==> config.mk <==
export PLATFORM = asap7
export DESIGN_NAME = control_unit
export DESIGN_NICKNAME = d
export VERILOG_FILES = /design/src/rtl/control_unit.sv
export SDC_FILE = /design/constraint.sdc
export NUM_CORES = 1
export LEC_CHECK = 0
export BUFFER_PORTS_ARGS = -buffer_cell BUFx4_ASAP7_75t_R
export CORE_MARGIN = 1
export CORE_UTILIZATION = 39
export CORNER = TC
export CTS_CLUSTER_SIZE = 14
export DETAILED_ROUTE_END_ITERATION = 6
export PLACE_DENSITY = 0.65
export SYNTH_ARGS = -nofsm -noshare
export SYNTH_HDL_FRONTEND = slang
export SYNTH_SLANG_ARGS = --single-unit
==> constraint.sdc <==
# times in ps, capacitances in fF
create_clock -name Clk -period 300 [get_ports Clk]
set_clock_uncertainty 5 [all_clocks]
set_input_delay 60 -clock Clk [delete_from_list [all_inputs] [get_ports Clk]]
set_output_delay 60 -clock Clk [all_outputs]
set_load 10 [all_outputs]
==> src/rtl/control_unit.sv <==
// Instruction-sequencing front end: 128x16 program ROM, PC, IR and the main control FSM.
// Optional macro CU_STATE_DEBUG_EN exports the FSM state codes on outState/nextState.
module control_unit (
   input  logic        Clk,
   input  logic        Reset,
   output logic [15:0] IR_Out,
   output logic [6:0]  PC_Out,
   output logic [7:0]  D_Addr,
   output logic        D_Wr,
   output logic        RF_s,
   output logic [3:0]  RF_W_Addr,
   output logic        RF_W_en,
   output logic [3:0]  RF_Ra_Addr,
   output logic [3:0]  RF_Rb_Addr,
   output logic [2:0]  ALU_s0,
   output logic [3:0]  outState,
   output logic [3:0]  nextState
);

   typedef enum logic [3:0] {
      S_INIT   = 4'd0,
      S_FETCH  = 4'd1,
      S_DECODE = 4'd2,
      S_NOOP   = 4'd3,
      S_LOADA  = 4'd4,
      S_LOADB  = 4'd5,
      S_STORE  = 4'd6,
      S_ADD    = 4'd7,
      S_HALT   = 4'd8,
      S_SUB    = 4'd9
   } state_t;

   typedef struct packed {
      logic [7:0] d_addr;
      logic       d_wr;
      logic       rf_s;
      logic [3:0] w_addr;
      logic       w_en;
      logic [3:0] ra;
      logic [3:0] rb;
      logic [2:0] alu;
      logic       pc_clr;
      logic       pc_up;
      logic       ir_ld;
   } ctrl_t;

   state_t      state_q, state_d;
   logic [6:0]  pc_q, pc_d;
   logic [15:0] ir_q, ir_d;
   logic [15:0] rom_q;
   ctrl_t       ctrl_q;

   // Program image; unlisted locations read as NOOP.
   function automatic logic [15:0] rom_word(input logic [6:0] addr);
      case (addr)
         7'd0:    rom_word = 16'h3ABC;
         7'd1:    rom_word = 16'h4ABC;
         7'd2:    rom_word = 16'h2BCD;
         7'd3:    rom_word = 16'h1ABC;
         7'd4:    rom_word = 16'h0000;
         7'd5:    rom_word = 16'h5000;
         7'd6:    rom_word = 16'h1ABC;
         default: rom_word = 16'h0000;
      endcase
   endfunction

   function automatic ctrl_t ctrl_of(input state_t s, input logic [15:0] ir);
      ctrl_t c;
      c = '0;
      case (s)
         S_INIT:  c.pc_clr = 1'b1;
         S_FETCH: begin
            c.ir_ld = 1'b1;
            c.pc_up = 1'b1;
         end
         S_LOADA, S_LOADB: begin
            c.d_addr = ir[11:4];
            c.rf_s   = 1'b1;
            c.w_addr = ir[3:0];
            c.w_en   = (s == S_LOADB);
         end
         S_STORE: begin
            c.d_addr = ir[7:0];
            c.ra     = ir[11:8];
            c.d_wr   = 1'b1;
         end
         S_ADD, S_SUB: begin
            c.ra     = ir[11:8];
            c.rb     = ir[7:4];
            c.w_addr = ir[3:0];
            c.w_en   = 1'b1;
            c.alu    = (s == S_ADD) ? 3'b001 : 3'b010;
         end
         default: ;
      endcase
      return c;
   endfunction

   assign rom_q = rom_word(pc_q);

   always_comb begin
      state_d = state_q;
      case (state_q)
         S_INIT:   state_d = S_FETCH;
         S_FETCH:  state_d = S_DECODE;
         S_DECODE: begin
            case (ir_q[15:12])
               4'h1:    state_d = S_STORE;
               4'h2:    state_d = S_LOADA;
               4'h3:    state_d = S_ADD;
               4'h4:    state_d = S_SUB;
               4'h5:    state_d = S_HALT;
               default: state_d = S_NOOP;
            endcase
         end
         S_LOADA:  state_d = S_LOADB;
         S_HALT:   state_d = S_HALT;
         default:  state_d = S_FETCH;
      endcase
   end

   always_comb begin
      pc_d = pc_q;
      if (ctrl_q.pc_clr)
         pc_d = 7'd0;
      else if (ctrl_q.pc_up)
         pc_d = pc_q + 7'd1;
      ir_d = ctrl_q.ir_ld ? rom_q : ir_q;
   end

   // Control lines are registered from the next state/IR so they stay Moore with the state.
   always_ff @(posedge Clk) begin
      if (Reset) begin
         state_q <= S_INIT;
         pc_q    <= 7'd0;
         ir_q    <= 16'h0000;
         ctrl_q  <= ctrl_of(S_INIT, 16'h0000);
      end else begin
         state_q <= state_d;
         pc_q    <= pc_d;
         ir_q    <= ir_d;
         ctrl_q  <= ctrl_of(state_d, ir_d);
      end
   end

   assign IR_Out     = ir_q;
   assign PC_Out     = pc_q;
   assign D_Addr     = ctrl_q.d_addr;
   assign D_Wr       = ctrl_q.d_wr;
   assign RF_s       = ctrl_q.rf_s;
   assign RF_W_Addr  = ctrl_q.w_addr;
   assign RF_W_en    = ctrl_q.w_en;
   assign RF_Ra_Addr = ctrl_q.ra;
   assign RF_Rb_Addr = ctrl_q.rb;
   assign ALU_s0     = ctrl_q.alu;

`ifdef CU_STATE_DEBUG_EN
   assign outState  = state_q;
   assign nextState = state_d;
`else
   assign outState  = 4'd0;
   assign nextState = 4'd0;
`endif

endmodule

# Word-level counts from Yosys, hierarchy flattened
# Index checks and enable logic that the tools add are counted.
# op_classes
n_mux,11
eq_ne,20
bitwise_logic,2
n_reduce_logical,9
n_addsub,1
# op_table
cell,count
15-bit case mux with 5 select lines,1
"4-bit by 3-bit equality test with 1-bit output, second input constant",5
4-bit case mux with 5 select lines,1
4-bit case mux with 4 select lines,1
8-bit case mux with 2 select lines,1
"7-bit by 2-bit equality test with 1-bit output, second input constant",2
"7-bit by 3-bit equality test with 1-bit output, second input constant",2
12-bit 2-to-1 mux,1
2-bit OR reduction,6
5-bit case mux with 2 select lines,1
"4-bit by 1-bit equality test with 1-bit output, second input constant",2
"4-bit equality test, second input constant",2
"7-bit by 1-bit adder with 7-bit output, second input constant",1
"7-bit by 1-bit equality test with 1-bit output, second input constant",1
7-bit zero test,1
"3-bit by 2-bit equality test with 1-bit output, second input constant",2
"3-bit equality test, second input constant",2
"4-bit by 2-bit equality test with 1-bit output, second input constant",1
4-bit zero test,1
2-bit 2-to-1 mux,2
"3-bit by 1-bit equality test with 1-bit output, second input constant",1
1-bit 2-to-1 mux,3
3-bit OR reduction,1
1-bit inverter,2
# totals
word_cells,58
inputBits,2
out_inout_bits,57
ff_bits,55

# Logic depth before layout (Yosys ltp)
# Gate-level depths: netlist (run 1).
# logic_depth
depth_word,7
mapped_depth,8
mapped_depth_nobuf,5

# Worst setup path after synthesis (run 1)
# No wires, ideal clock.
# synth_timing
kind,reg-to-reg
startpoint,"reg pc_q[1], in the netlist PC_Out[1]"
endpoint,"reg ctrl_q, in the netlist D_Addr[6]"
stages_incl_launch_ff,6
arrival_ps,254.5
t_required_ps,277.9
setup_time_ps,17.1
slack_ps,23.4
path_cell_list,DFFHQNx1 INVx1 AND5x1 AO21x1 AO32x1 AND2x2
# synth_via
elab_chain_cells,5
elab_cells_between_ends,10
# synth_lines
element,line,source
start: declaration,48,"logic [6:0] pc_q, pc_d;"
start signal: assignment,140,pc_q <= pc_d;
7-bit by 3-bit equality test with 1-bit output / 7-bit by 2-bit equality test with 1-bit output (equally long branches),55,case (addr)
2-bit OR reduction (no line),--,
15-bit case mux with 5 select lines (*),55,
12-bit 2-to-1 mux (*),128,ir_d = ctrl_q.ir_ld ? rom_q : ir_q;
8-bit case mux with 2 select lines (*),70,case (s)
end signal: assignment,137,"ctrl_q <= ctrl_of(S_INIT, 16'h0000);"
end signal: assignment,142,"ctrl_q <= ctrl_of(state_d, ir_d);"
end: declaration,51,ctrl_t ctrl_q;
# Mark *: on every way between the ends. The rest lies on a longest branch, timed or not.
# A chain may end at the register's enable or synchronous reset.

# Final worst setup path (run 1)
# layout_timing
startpoint,"reg ir_q[13], in the netlist IR_Out[13]"
endpoint,out IR_Out[13]
# layout_rtl
element,line,source
start: declaration,49,"logic [15:0] ir_q, ir_d;"
start signal: assignment,141,ir_q <= ir_d;
end: declaration,6,"output logic [15:0] IR_Out,"
# No word-level cell between the ends.

==> results.md, run 1 <==
* Status: complete, no violations
* Die width at 11.5 um
* Worst-Skew Late Latency at 59 ps
* Max VDD drop at 0.00320 V
* Yosys warns at 1
* Min Clock Period, post-route at about 280 ps
* PostCTS Resize Cnt at 0
* Fin crit share at 93.3%
* Iteration-0 DRC Markers at 66
* Global-route wire length before repair at around 960 um
* Detailed placement HPWL at 462 um
* Clk slew on worst S/H paths at 48 ps
* Max cap viols at 0
* Post-route DRC at 0
* Routed WL per cell at approximately 1.5 um
* Clock root buffer: BUFx2
* Vias/cell at 5.76
* Die Span Y at 11.5 um
* Crit Path Category: register to output port
* Gpl congestion at ~0.54
* Nets@finish at approximately 310
* Area Growth Syn to Fin at 14.4%
* Largest net degree at the start of global routing at 19
* Synth Register Bits at 53
* Netlist Area Pre-Place at 35.3 um2
* Die area at 133 um2
* Fin. max-slew vios at 0
* Total Wirelength at ~600 um
* Pleak at roughly 42 nW
* Hold Vio Cnt, Final at 0
* Non-filler instance count after layout at 381
* Vias in the first global route at 2057
* Worst endpoint required time at 235 ps
* Pwr/cell area at between 10000 and 15000 nW/um2
* CP arrival at between 200 and 250 ps
* Fmax at about 3.6 GHz
* Placed Cells at 372
* N_diodes at 0
* Core Region at 86.8 um2
* Avg Synthesized Cell Area at between 0.1 and 0.15 um2
* CTS HTree Levels at 2
* Slew @ Worst Pin at 99.6 ps
* RSZ-0062 raised after global routing: false
* Max-slew headroom at the worst pin at 68.9%
* Setup WS post-layout at 20.2 ps
* Sequential area share after synthesis at a little over two fifths
* Distinct cells, synth at 30
* Share of layout cells above drive strength 1 at 44.1%
* Final Core Density at a little under half
* Port Buf Inserts at 48
* Worst-path fanout max at 8
* Clk sinks at 53
* Global route overflow at 0
* Total Neg Setup Slack at 0 ps
* Synth Instances at 285
* Iteration count of the initial detailed-routing pass at 2
* Starting Density at 40.7%
* Critical Path Source Type: register
* Post-place setup slack at 25.1 ps
* Hold Crit Class: input port to register
* TritonCTS clock tree: built
* Boundary pin count at 59
* CP Capture Type: output port
* Routed Antenna Nets at 0
* Vias at 2193
* Maximum clock path buffer count at 2
* Total design power at 0.555 mW
* Num CTS Buffers at 5
* Number of core rows at 34
* GR Util All Layers at 5.45%
* Final setup vio count at 0
[timing repair]
action                    4_1_cts  5_1_grt
hold buffers                    1        0
hold endpoints to repair        1        0
setup buffers                   0        0
[cell usage after synthesis, drive strengths merged]
master  number  area share, %
DFFHQN      53             44
INV         53            7.0
BUF         46             11
AND2        27            6.7
OA21        21            6.1
AND3        17            4.2
AO21        11            2.7
AO22         9            3.4
NAND2        9            2.2
AND4         8            2.4
OA211        6            2.0
NOR2         4           0.99
OR3          4           0.99
OR2          3           0.74
XNOR2        3            1.4
AO31         2            1.3
AO32         2           0.66
OA31         2            1.2
XOR2         2           0.91
AND5         1           0.33
OR4          1           0.29
TIELO        1           0.12
[routing by layer]
layer  wire length (um)  up-vias  track usage, %
M3                  278      110            10.9
M1                    -      914               -
M4                   47       32            2.33
M2                  237     1137            11.6
M6                    0        0               0
M7                    0        -               0
M5                   22        0            1.76
[power by group]
| part | internal [mW] | total (mW) | switching (mW) |
|---|---|---|---|
| Clock | 0.0394 | 0.106 | 0.0666 |
| Sequential | 0.235 | 0.250 | 0.0146 |
| Combinational | 0.0761 | 0.200 | 0.124 |
| Total | 0.350 | 0.555 | 0.205 |
[cell families after synthesis]
kind of cell              synth area share, %
xor gates and xnor gates                 2.31
other                                   0.124
buffers and inverters                    17.6
DFF                                      43.7
AOI/OAI and AO/OA                        17.4
and+or+nand+nor                          18.9
[layout make-up]
class                           count  area, um2
Inverter                           53       2.48
Tie cell                           10      0.437
Fill cell                         449       46.3
Tap cell                           68       1.98
Timing Repair Buffer               57       5.67
Clock inverter                      1      0.102
Clock buffer                        7      0.685
Multi-Input combinational cell    132       13.6
Sequential cell                    53       15.5
[through the flow]
step / cell area [um2] / hold slack [ps]
2_1_floorplan: 35.7 / 44.4
3_3_place_gp: 39.6 / 49.0
3_5_place_dp: 39.6 / 49.4
4_1_cts: 40.4 / 16.2
5_1_grt: 40.4 / 13.1
6_report: 40.4 / 18.0
[critical path, cell delays in order, from the launching register on]
cell and delay [ps]:
DFFHQNx1 102, INVx8 14, BUFx4 38
[final timing paths]
| check | depth (start not counted) | startpoint | endpoint | slack (ps) |
|---|---|---|---|---|
| worst max-delay path | 2 | IR_Out[13]$_SDFFE_PP0P_ | IR_Out[13] | 20 |
| worst min-delay path | 2 | Reset | ctrl_q[2]$_SDFF_PP1_ | 18 |
| worst max register to register | 5 | state_q[1]$_SDFF_PP0_ | RF_Ra_Addr[2]$_SDFF_PP0_ | 21 |
| worst min register to register | 1 | ctrl_q[2]$_SDFF_PP1_ | PC_Out[0]$_SDFFE_PP0P_ | 43 |
[cell usage in the layout, fill, tap and decap left out]
| cell type | synthesis | final |
|---|---|---|
| AND2x2 | 27 | 27 |
| AND3x1 | 17 | 17 |
| AND4x1 | 6 | 6 |
| AND4x2 | 2 | 2 |
| AND5x1 | 1 | 1 |
| AO21x1 | 11 | 11 |
| AO22x1 | 8 | 8 |
| AO22x2 | 1 | 1 |
| AO31x2 | 2 | 2 |
| AO32x1 | 2 | 2 |
| BUFx10 | 0 | 1 |
| BUFx2 | 39 | 6 |
| BUFx3 | 4 | 8 |
| BUFx4 | 0 | 48 |
| BUFx4f | 0 | 1 |
| DFFHQNx1 | 53 | 53 |
| INVx1 | 48 | 48 |
| INVx2 | 4 | 4 |
| INVx5 | 0 | 1 |
| INVx8 | 1 | 1 |
| NAND2x1 | 9 | 9 |
| NOR2x1 | 4 | 4 |
| OA211x2 | 6 | 6 |
| OA21x2 | 21 | 21 |
| OA31x2 | 2 | 2 |
| OR2x2 | 3 | 3 |
| OR3x1 | 4 | 4 |
| OR4x1 | 1 | 1 |
| TIELOx1 | 1 | 10 |
| XNOR2x1 | 1 | 1 |
| XNOR2x2 | 2 | 2 |
| XOR2x2 | 2 | 2 |
[registers in the layout, indices dropped and copies added (netlist names), 2 cells and up]
name / cells
PC_Out: 7
RF_Ra_Addr: 4
D_Addr: 8
state_q: 4
RF_Rb_Addr: 4
ctrl_q: 2
IR_Out: 15
RF_W_Addr: 4
ALU_s0: 2
No activity file was read; power rests on OpenSTA's default activity.
==> run 2: changes to the inputs <==
--- a/config.mk
+++ b/config.mk
@@ -7,11 +7,11 @@
 export LEC_CHECK = 0
 export BUFFER_PORTS_ARGS = -buffer_cell BUFx4_ASAP7_75t_R
 export CORE_MARGIN = 1
-export CORE_UTILIZATION = 39
+export CORE_UTILIZATION = 30
 export CORNER = TC
 export CTS_CLUSTER_SIZE = 14
 export DETAILED_ROUTE_END_ITERATION = 6
-export PLACE_DENSITY = 0.65
+export PLACE_DENSITY = 0.54
 export SYNTH_ARGS = -nofsm -noshare
 export SYNTH_HDL_FRONTEND = slang
 export SYNTH_SLANG_ARGS = --single-unit
==> run 2 against run 1 <==
Routed wire length increased by 9.4%. Global-route usage decreased by 0.69 points. Register-to-register slack improved by 2 ps. Sequential power about the same. Worst hold slack got worse by 15 ps. Non-clock buffer count increased by 1. Sequential share of layout area decreased by 0.98 points. Critical path type unchanged. Cell area increased by 2.6%. Combinational power increased by 2%. Final cell count increased by 2.9%. Critical path depth unchanged.
==> results.md, run 2 (synthesis gave the netlist of run 1 again) <==
* Status: complete, no violations
* Filler Cell Count at 560
* Total Wirelength at roughly 640 um
* Routed Antenna Nets at 0
* Global route overflow at 0
* Largest net degree at the start of global routing at 19
* Hold Path Depth at 1
* CP arrival at 213 ps
* Worst r2r src: state_q[1]$_SDFF_PP0_
* Crit path from: IR_Out[13]$_SDFFE_PP0P_
* Port Buf Inserts at 48
* Worst-Skew Late Latency at 59 ps
* Detailed placement HPWL at 502 um
* Pwr/cell area at 15000 nW/um2
* Die Span Y at 12.9 um
* Vias at around 2200
* Min-Delay Endpoint: ctrl_q[2]$_SDFF_PP1_
* Max cap viols at 0
* Crit path max-delay family: flip-flops
* M2 WL at 280 um
* Max-slew headroom at the worst pin at between 60% and 70%
* Die area at 165 um2
* Share of layout cells above drive strength 1 at between 40 and 50%
* Fmax at between 3 and 4 GHz
* Critical path's slowest cell: DFFHQNx1
* Fin. max-slew vios at 0
* TritonCTS clock tree: built
* N_diodes at 0
* CP peak stage delay at 99 ps
* Routed WL per cell at 1.64 um
* Crit Path Category: register to output port
* Global-route wire length before repair at around 1000 um
* Number of core rows at 39
* CTS HTree Levels at 2
* FF+latch area at 15.5 um2
* PostCTS Resize Cnt at 0
* Min Clock Period, post-route at 278 ps
* Area Growth Syn to Fin at 17.4%
* Clock root buffer: BUFx4
* Post-place setup slack at 25.7 ps
* Vias/cell at 5.56
* R2r endpoint: RF_Ra_Addr[2]$_SDFF_PP0_
* DR WL M3 at 287 um
* Hold Buf Count CTS at 0
* Gpl congestion at 0.525
* Crit-path cells: INVx8 > BUFx4
* Hold Crit Class: input port to register
* Clk sinks at 53
* Placed cell area at around 40 um2
* Worst R2R Path Depth at 5
* GR Util All Layers at 4.76%
* Slew @ Worst Pin at roughly 100 ps
* Vias in the first global route at ~2100
* Flop-to-flop setup slack at 23 ps
* Iteration count of the initial detailed-routing pass at 2
* Critical Path Source Type: register
* Starting Density at a little under a third
* Post-route cell area at 41.5 um2
* Core Region at 114 um2
* Num CTS Buffers at 5
* Clk slew on worst S/H paths at 30 ps
* Setup WS post-layout at 22.0 ps
* Max VDD drop at 0.00488 V
* Hold Path Origin: Reset
* Hold Vio Cnt, Final at 0
* Boundary pin count at between 50 and 60
* CP Capture Type: output port
* Iteration-0 DRC Markers at 74
* Total design power at 0.621 mW
* Nets@finish at 315
* Final setup vio count at 0
* Multi-input gate area at 13.6 um2
* Maximum clock path buffer count at 2
* Max FFs per register at 15
* Worst-path fanout max at 8
* RSZ-0062 raised after global routing: false
* Most frequent cells in the layout: DFFHQNx1 (53), BUFx4 (53), INVx1 (48), AND2x2 (27), OA21x2 (21)
* Non-filler instance count after layout at between 300 and 400
* Post-route DRC at 0
* WL M4 at around 55 um
* Worst endpoint required time at 235 ps
* Total Neg Setup Slack at 0 ps
* Placed Cells at 384
* Number of setup buffers added after CTS at 0
* Fin crit share at just over 90%
* Buffers & Inverters on Critical Path at 2
* Die width at 12.9 um
* Pleak at 43.2 nW
-- run 2: cell count changes in the layout (fill, tap and decap cells not counted), sizes merged --
cell / delta
BUF: +2
INV: -1
-- run 2: worst reg2reg max path: stages, from the launching register on --
cell and delay (ps):
DFFHQNx1 68, INVx2 14, AND4x2 49, AND4x2 57, AO21x1 37, AND4x1 34
-- run 2: cell type report --
class	count	share of cell area, %
repair buffers	58	13.9
multi-input cells	132	32.8
inverters	53	5.97
clock buffers	8	3.51
well taps	78	5.48
tie cells	10	1.05
flip-flops and latches	53	37.2
-- run 2: power breakdown --
part           internal, mW  switching (mW)
clock                0.0998          0.0686
combinational        0.0775           0.126
sequential            0.236          0.0139
total                 0.413           0.208
-- run 2: through the flow --
stage	utilization [%]	hold slack [ps]
3_3_place_gp	35.2	47.6
2_1_floorplan	-	44.4
3_5_place_dp	35.2	48.3
5_1_grt	36.5	0.0658
4_1_cts	36.5	2.67
6_report	36.5	3.11
-- run 2: worst max-delay path by stage --
stage                     cells after the start  slack, ps                  endpoint
after CTS                                     2         21                IR_Out[13]
after global placement                        5         27  RF_Ra_Addr[2]$_SDFF_PP0_
after floorplan                               5         23      D_Addr[6]$_SDFF_PP0_
final                                         2         22                IR_Out[13]
after global routing                          2         16                IR_Out[13]
after detailed placement                      5         26  RF_Ra_Addr[2]$_SDFF_PP0_
-- run 2: per-layer routing --
metal | global-route usage (%) | vias up | part of all wire (%)
M7 | 0 | - | 0
M1 | - | 916 | -
M3 | 8.86 | 91 | 45
M5 | 1.40 | 0 | 2.8
M4 | 2.27 | 30 | 8.6
M6 | 0 | 0 | 0
M2 | 10.9 | 1144 | 44
==> run 3: changes to the inputs <==
==> config.mk (replaced) <==
export PLATFORM = asap7
export DESIGN_NAME = control_unit
export DESIGN_NICKNAME = d
export VERILOG_FILES = /design/src/rtl/control_unit.sv
export SDC_FILE = /design/constraint.sdc
export NUM_CORES = 1
export LEC_CHECK = 0
export CORE_MARGIN = 1
export CORE_UTILIZATION = 30
export CORNER = TC
export CTS_CLUSTER_SIZE = 14
export DETAILED_ROUTE_END_ITERATION = 6
export DONT_BUFFER_PORTS = 1
export PLACE_DENSITY = 0.49
export SYNTH_ARGS = -nofsm -noshare
export SYNTH_HDL_FRONTEND = slang
export SYNTH_SLANG_ARGS = --single-unit
export TNS_END_PERCENT = 50
==> run 3 against run 2 <==
Non-clock buffer count fell by 30. Final cell count fell by 7.9%. Setup slack got worse by 1.4 ps. Clock power fell by 20%. Via count fell by 6.6%. Sequential power barely moved. Maximum frequency fell by 0.50%. Worst hold slack improved by 9.4 ps. Clock-buffer cell count fell by 1. Sequential cell count did not move. Cell area fell by 9.0%. Die area did not move.
==> results.md, run 3 (synthesis gave the netlist of run 1 again) <==
* Die Span Y at ~13 um
* Post-route cell area at 37.7 um2
* Worst-path fanout max at 10
* Global-route wire length before repair at 998 um
* Share of layout cells above drive strength 1 at 38.2%
* Non-filler instance count after layout at 361
* Crit Path Category: register to register
* Clock Power Share at 23.2%
* Starting Density at between 30% and 40%
* Crit-path cells: AND4x2 > AND4x2 > AO21x1 > AND4x1
* Port Buf Inserts at 0
* Vias at 2037
* Vias in the first global route at 1875
* Vias/cell at between 5 and 6
* TritonCTS clock tree: built
* Hold Crit Class: input port to register
* CP arrival at approximately 320 ps
* Total Neg Setup Slack at 0 ps
* Placed Cells at between 300 and 400
* Number of core rows at 39
* Num CTS Buffers at 5
* Max-slew headroom at the worst pin at a little under two thirds
* Setup WS post-layout at 20.6 ps
* RSZ-0062 raised after global routing: false
* Fin. max-slew vios at 0
* CTS HTree Levels at 2
* Fmax at 3.58 GHz
* Detailed placement HPWL at 504 um
* Worst endpoint required time at 342 ps
* Hold Buf Count CTS at 2
* Routed Antenna Nets at 0
* Commonest non-fill, non-tap cell in the layout: DFFHQNx1
* Post-place setup slack at 20.8 ps
* Most frequent cells in the layout: DFFHQNx1 (53), INVx1 (48), AND2x2 (27), BUFx3 (26), OA21x2 (21)
* Total Wirelength at 649 um
* Post-route DRC at 0
* Core Region at 114 um2
* CP peak stage delay at 82 ps
* Max cap viols at 0
* Cell repeated most along the worst path: AND4x2
* Status: complete, no violations
* Boundary pin count at ~60
* Hold Vio Cnt, Final at 0
* Pwr/cell area at 15400 nW/um2
* Max FFs per register at 15
* Slew @ Worst Pin at 117 ps
* Crit path max-delay family: simple AND/OR/NAND/NOR gates
* Gpl congestion at about 0.52
* Iteration count of the initial detailed-routing pass at 3
* GR Util All Layers at 4.84%
* Sw Pwr at 0.203 mW
* Number of setup buffers added after CTS at 0
* CP Capture Type: register
* Critical Path Source Type: register
* Max VDD drop at 0.00498 V
* Fin crit share at 93.1%
* Clk sinks at between 50 and 60
* Routed WL per cell at 1.80 um
* Min Clock Period, post-route at 279 ps
* Largest net degree at the start of global routing at 17
* Clk slew on worst S/H paths at 28 ps
* Pleak at between 30 and 40 nW
* Seq pwr share at approximately 43%
* Buffers & Inverters on Critical Path at 0
* Nets@finish at 285
* Sw Share at 34.9%
* Placed cell area at 36.5 um2
* Die width at between 10 and 15 um
* Maximum clock path buffer count at 2
* Iteration-0 DRC Markers at 58
* PostCTS Resize Cnt at 0
* Final setup vio count at 0
* N_diodes at 0
* Area Growth Syn to Fin at 6.81%
* Clock root buffer: BUFx4
* Global route overflow at 0
* Worst-Skew Late Latency at 59 ps
* Critical path's slowest cell: DFFHQNx1
* Combinational power share at 34.0%
* Internal Pwr Total at 0.378 mW
* Die area at 165 um2
## run 3: worst register-to-register path: stages (launching register included)
cell and delay, ps:
DFFHQNx1 82, AND4x2 57, AND4x2 55, AO21x1 35, AND4x1 33
## run 3: per-layer routing
metal	track usage, %	routed length (um)	vias up
M1	-	-	856
M2	10.9	272	1039
M3	8.64	282	110
M4	2.59	68	32
M5	1.77	25	0
M6	0	0	0
M7	0	0	-
## run 3: power by group through the flow
stage	clock network (mW)	logic, mW	registers, mW
3_3_place_gp	0	0.199	0.258
6_report	0.134	0.198	0.249
5_1_grt	0.143	0.206	0.250
2_1_floorplan	0	0.178	0.253
3_5_place_dp	0	0.198	0.258
4_1_cts	0.138	0.199	0.249
## run 3: per-stage QoR
stage               utilization (%)  total power [mW]  hold slack [ps]
global route                   33.2             0.599             10.8
global placement               32.1             0.457             44.7
floorplan                         -             0.431             44.4
CTS                            33.2             0.586             11.2
finish                         33.2             0.581             12.6
detailed placement             32.1             0.456             44.7
## run 3: path summary, 6_finish.rpt
check	to	cells after the start	start	slack (ps)
hold reg to reg	PC_Out[0]$_SDFFE_PP0P_	1	ctrl_q[2]$_SDFF_PP1_	49
hold / removal	IR_Out[4]$_SDFF_PP0_	2	Reset	13
setup / recovery	RF_Ra_Addr[2]$_SDFF_PP0_	4	state_q[2]$_SDFF_PP0_	21
setup reg to reg	RF_Ra_Addr[2]$_SDFF_PP0_	4	state_q[2]$_SDFF_PP0_	21
## run 3: final cells by class
type | instances | area, um2
Clock buffer | 7 | 1.06
Fill cell | 550 | 76.0
Inverter | 53 | 2.48
Multi-Input combinational cell | 132 | 13.6
Sequential cell | 53 | 15.5
Tap cell | 78 | 2.27
Tie cell | 10 | 0.437
Timing Repair Buffer | 28 | 2.42
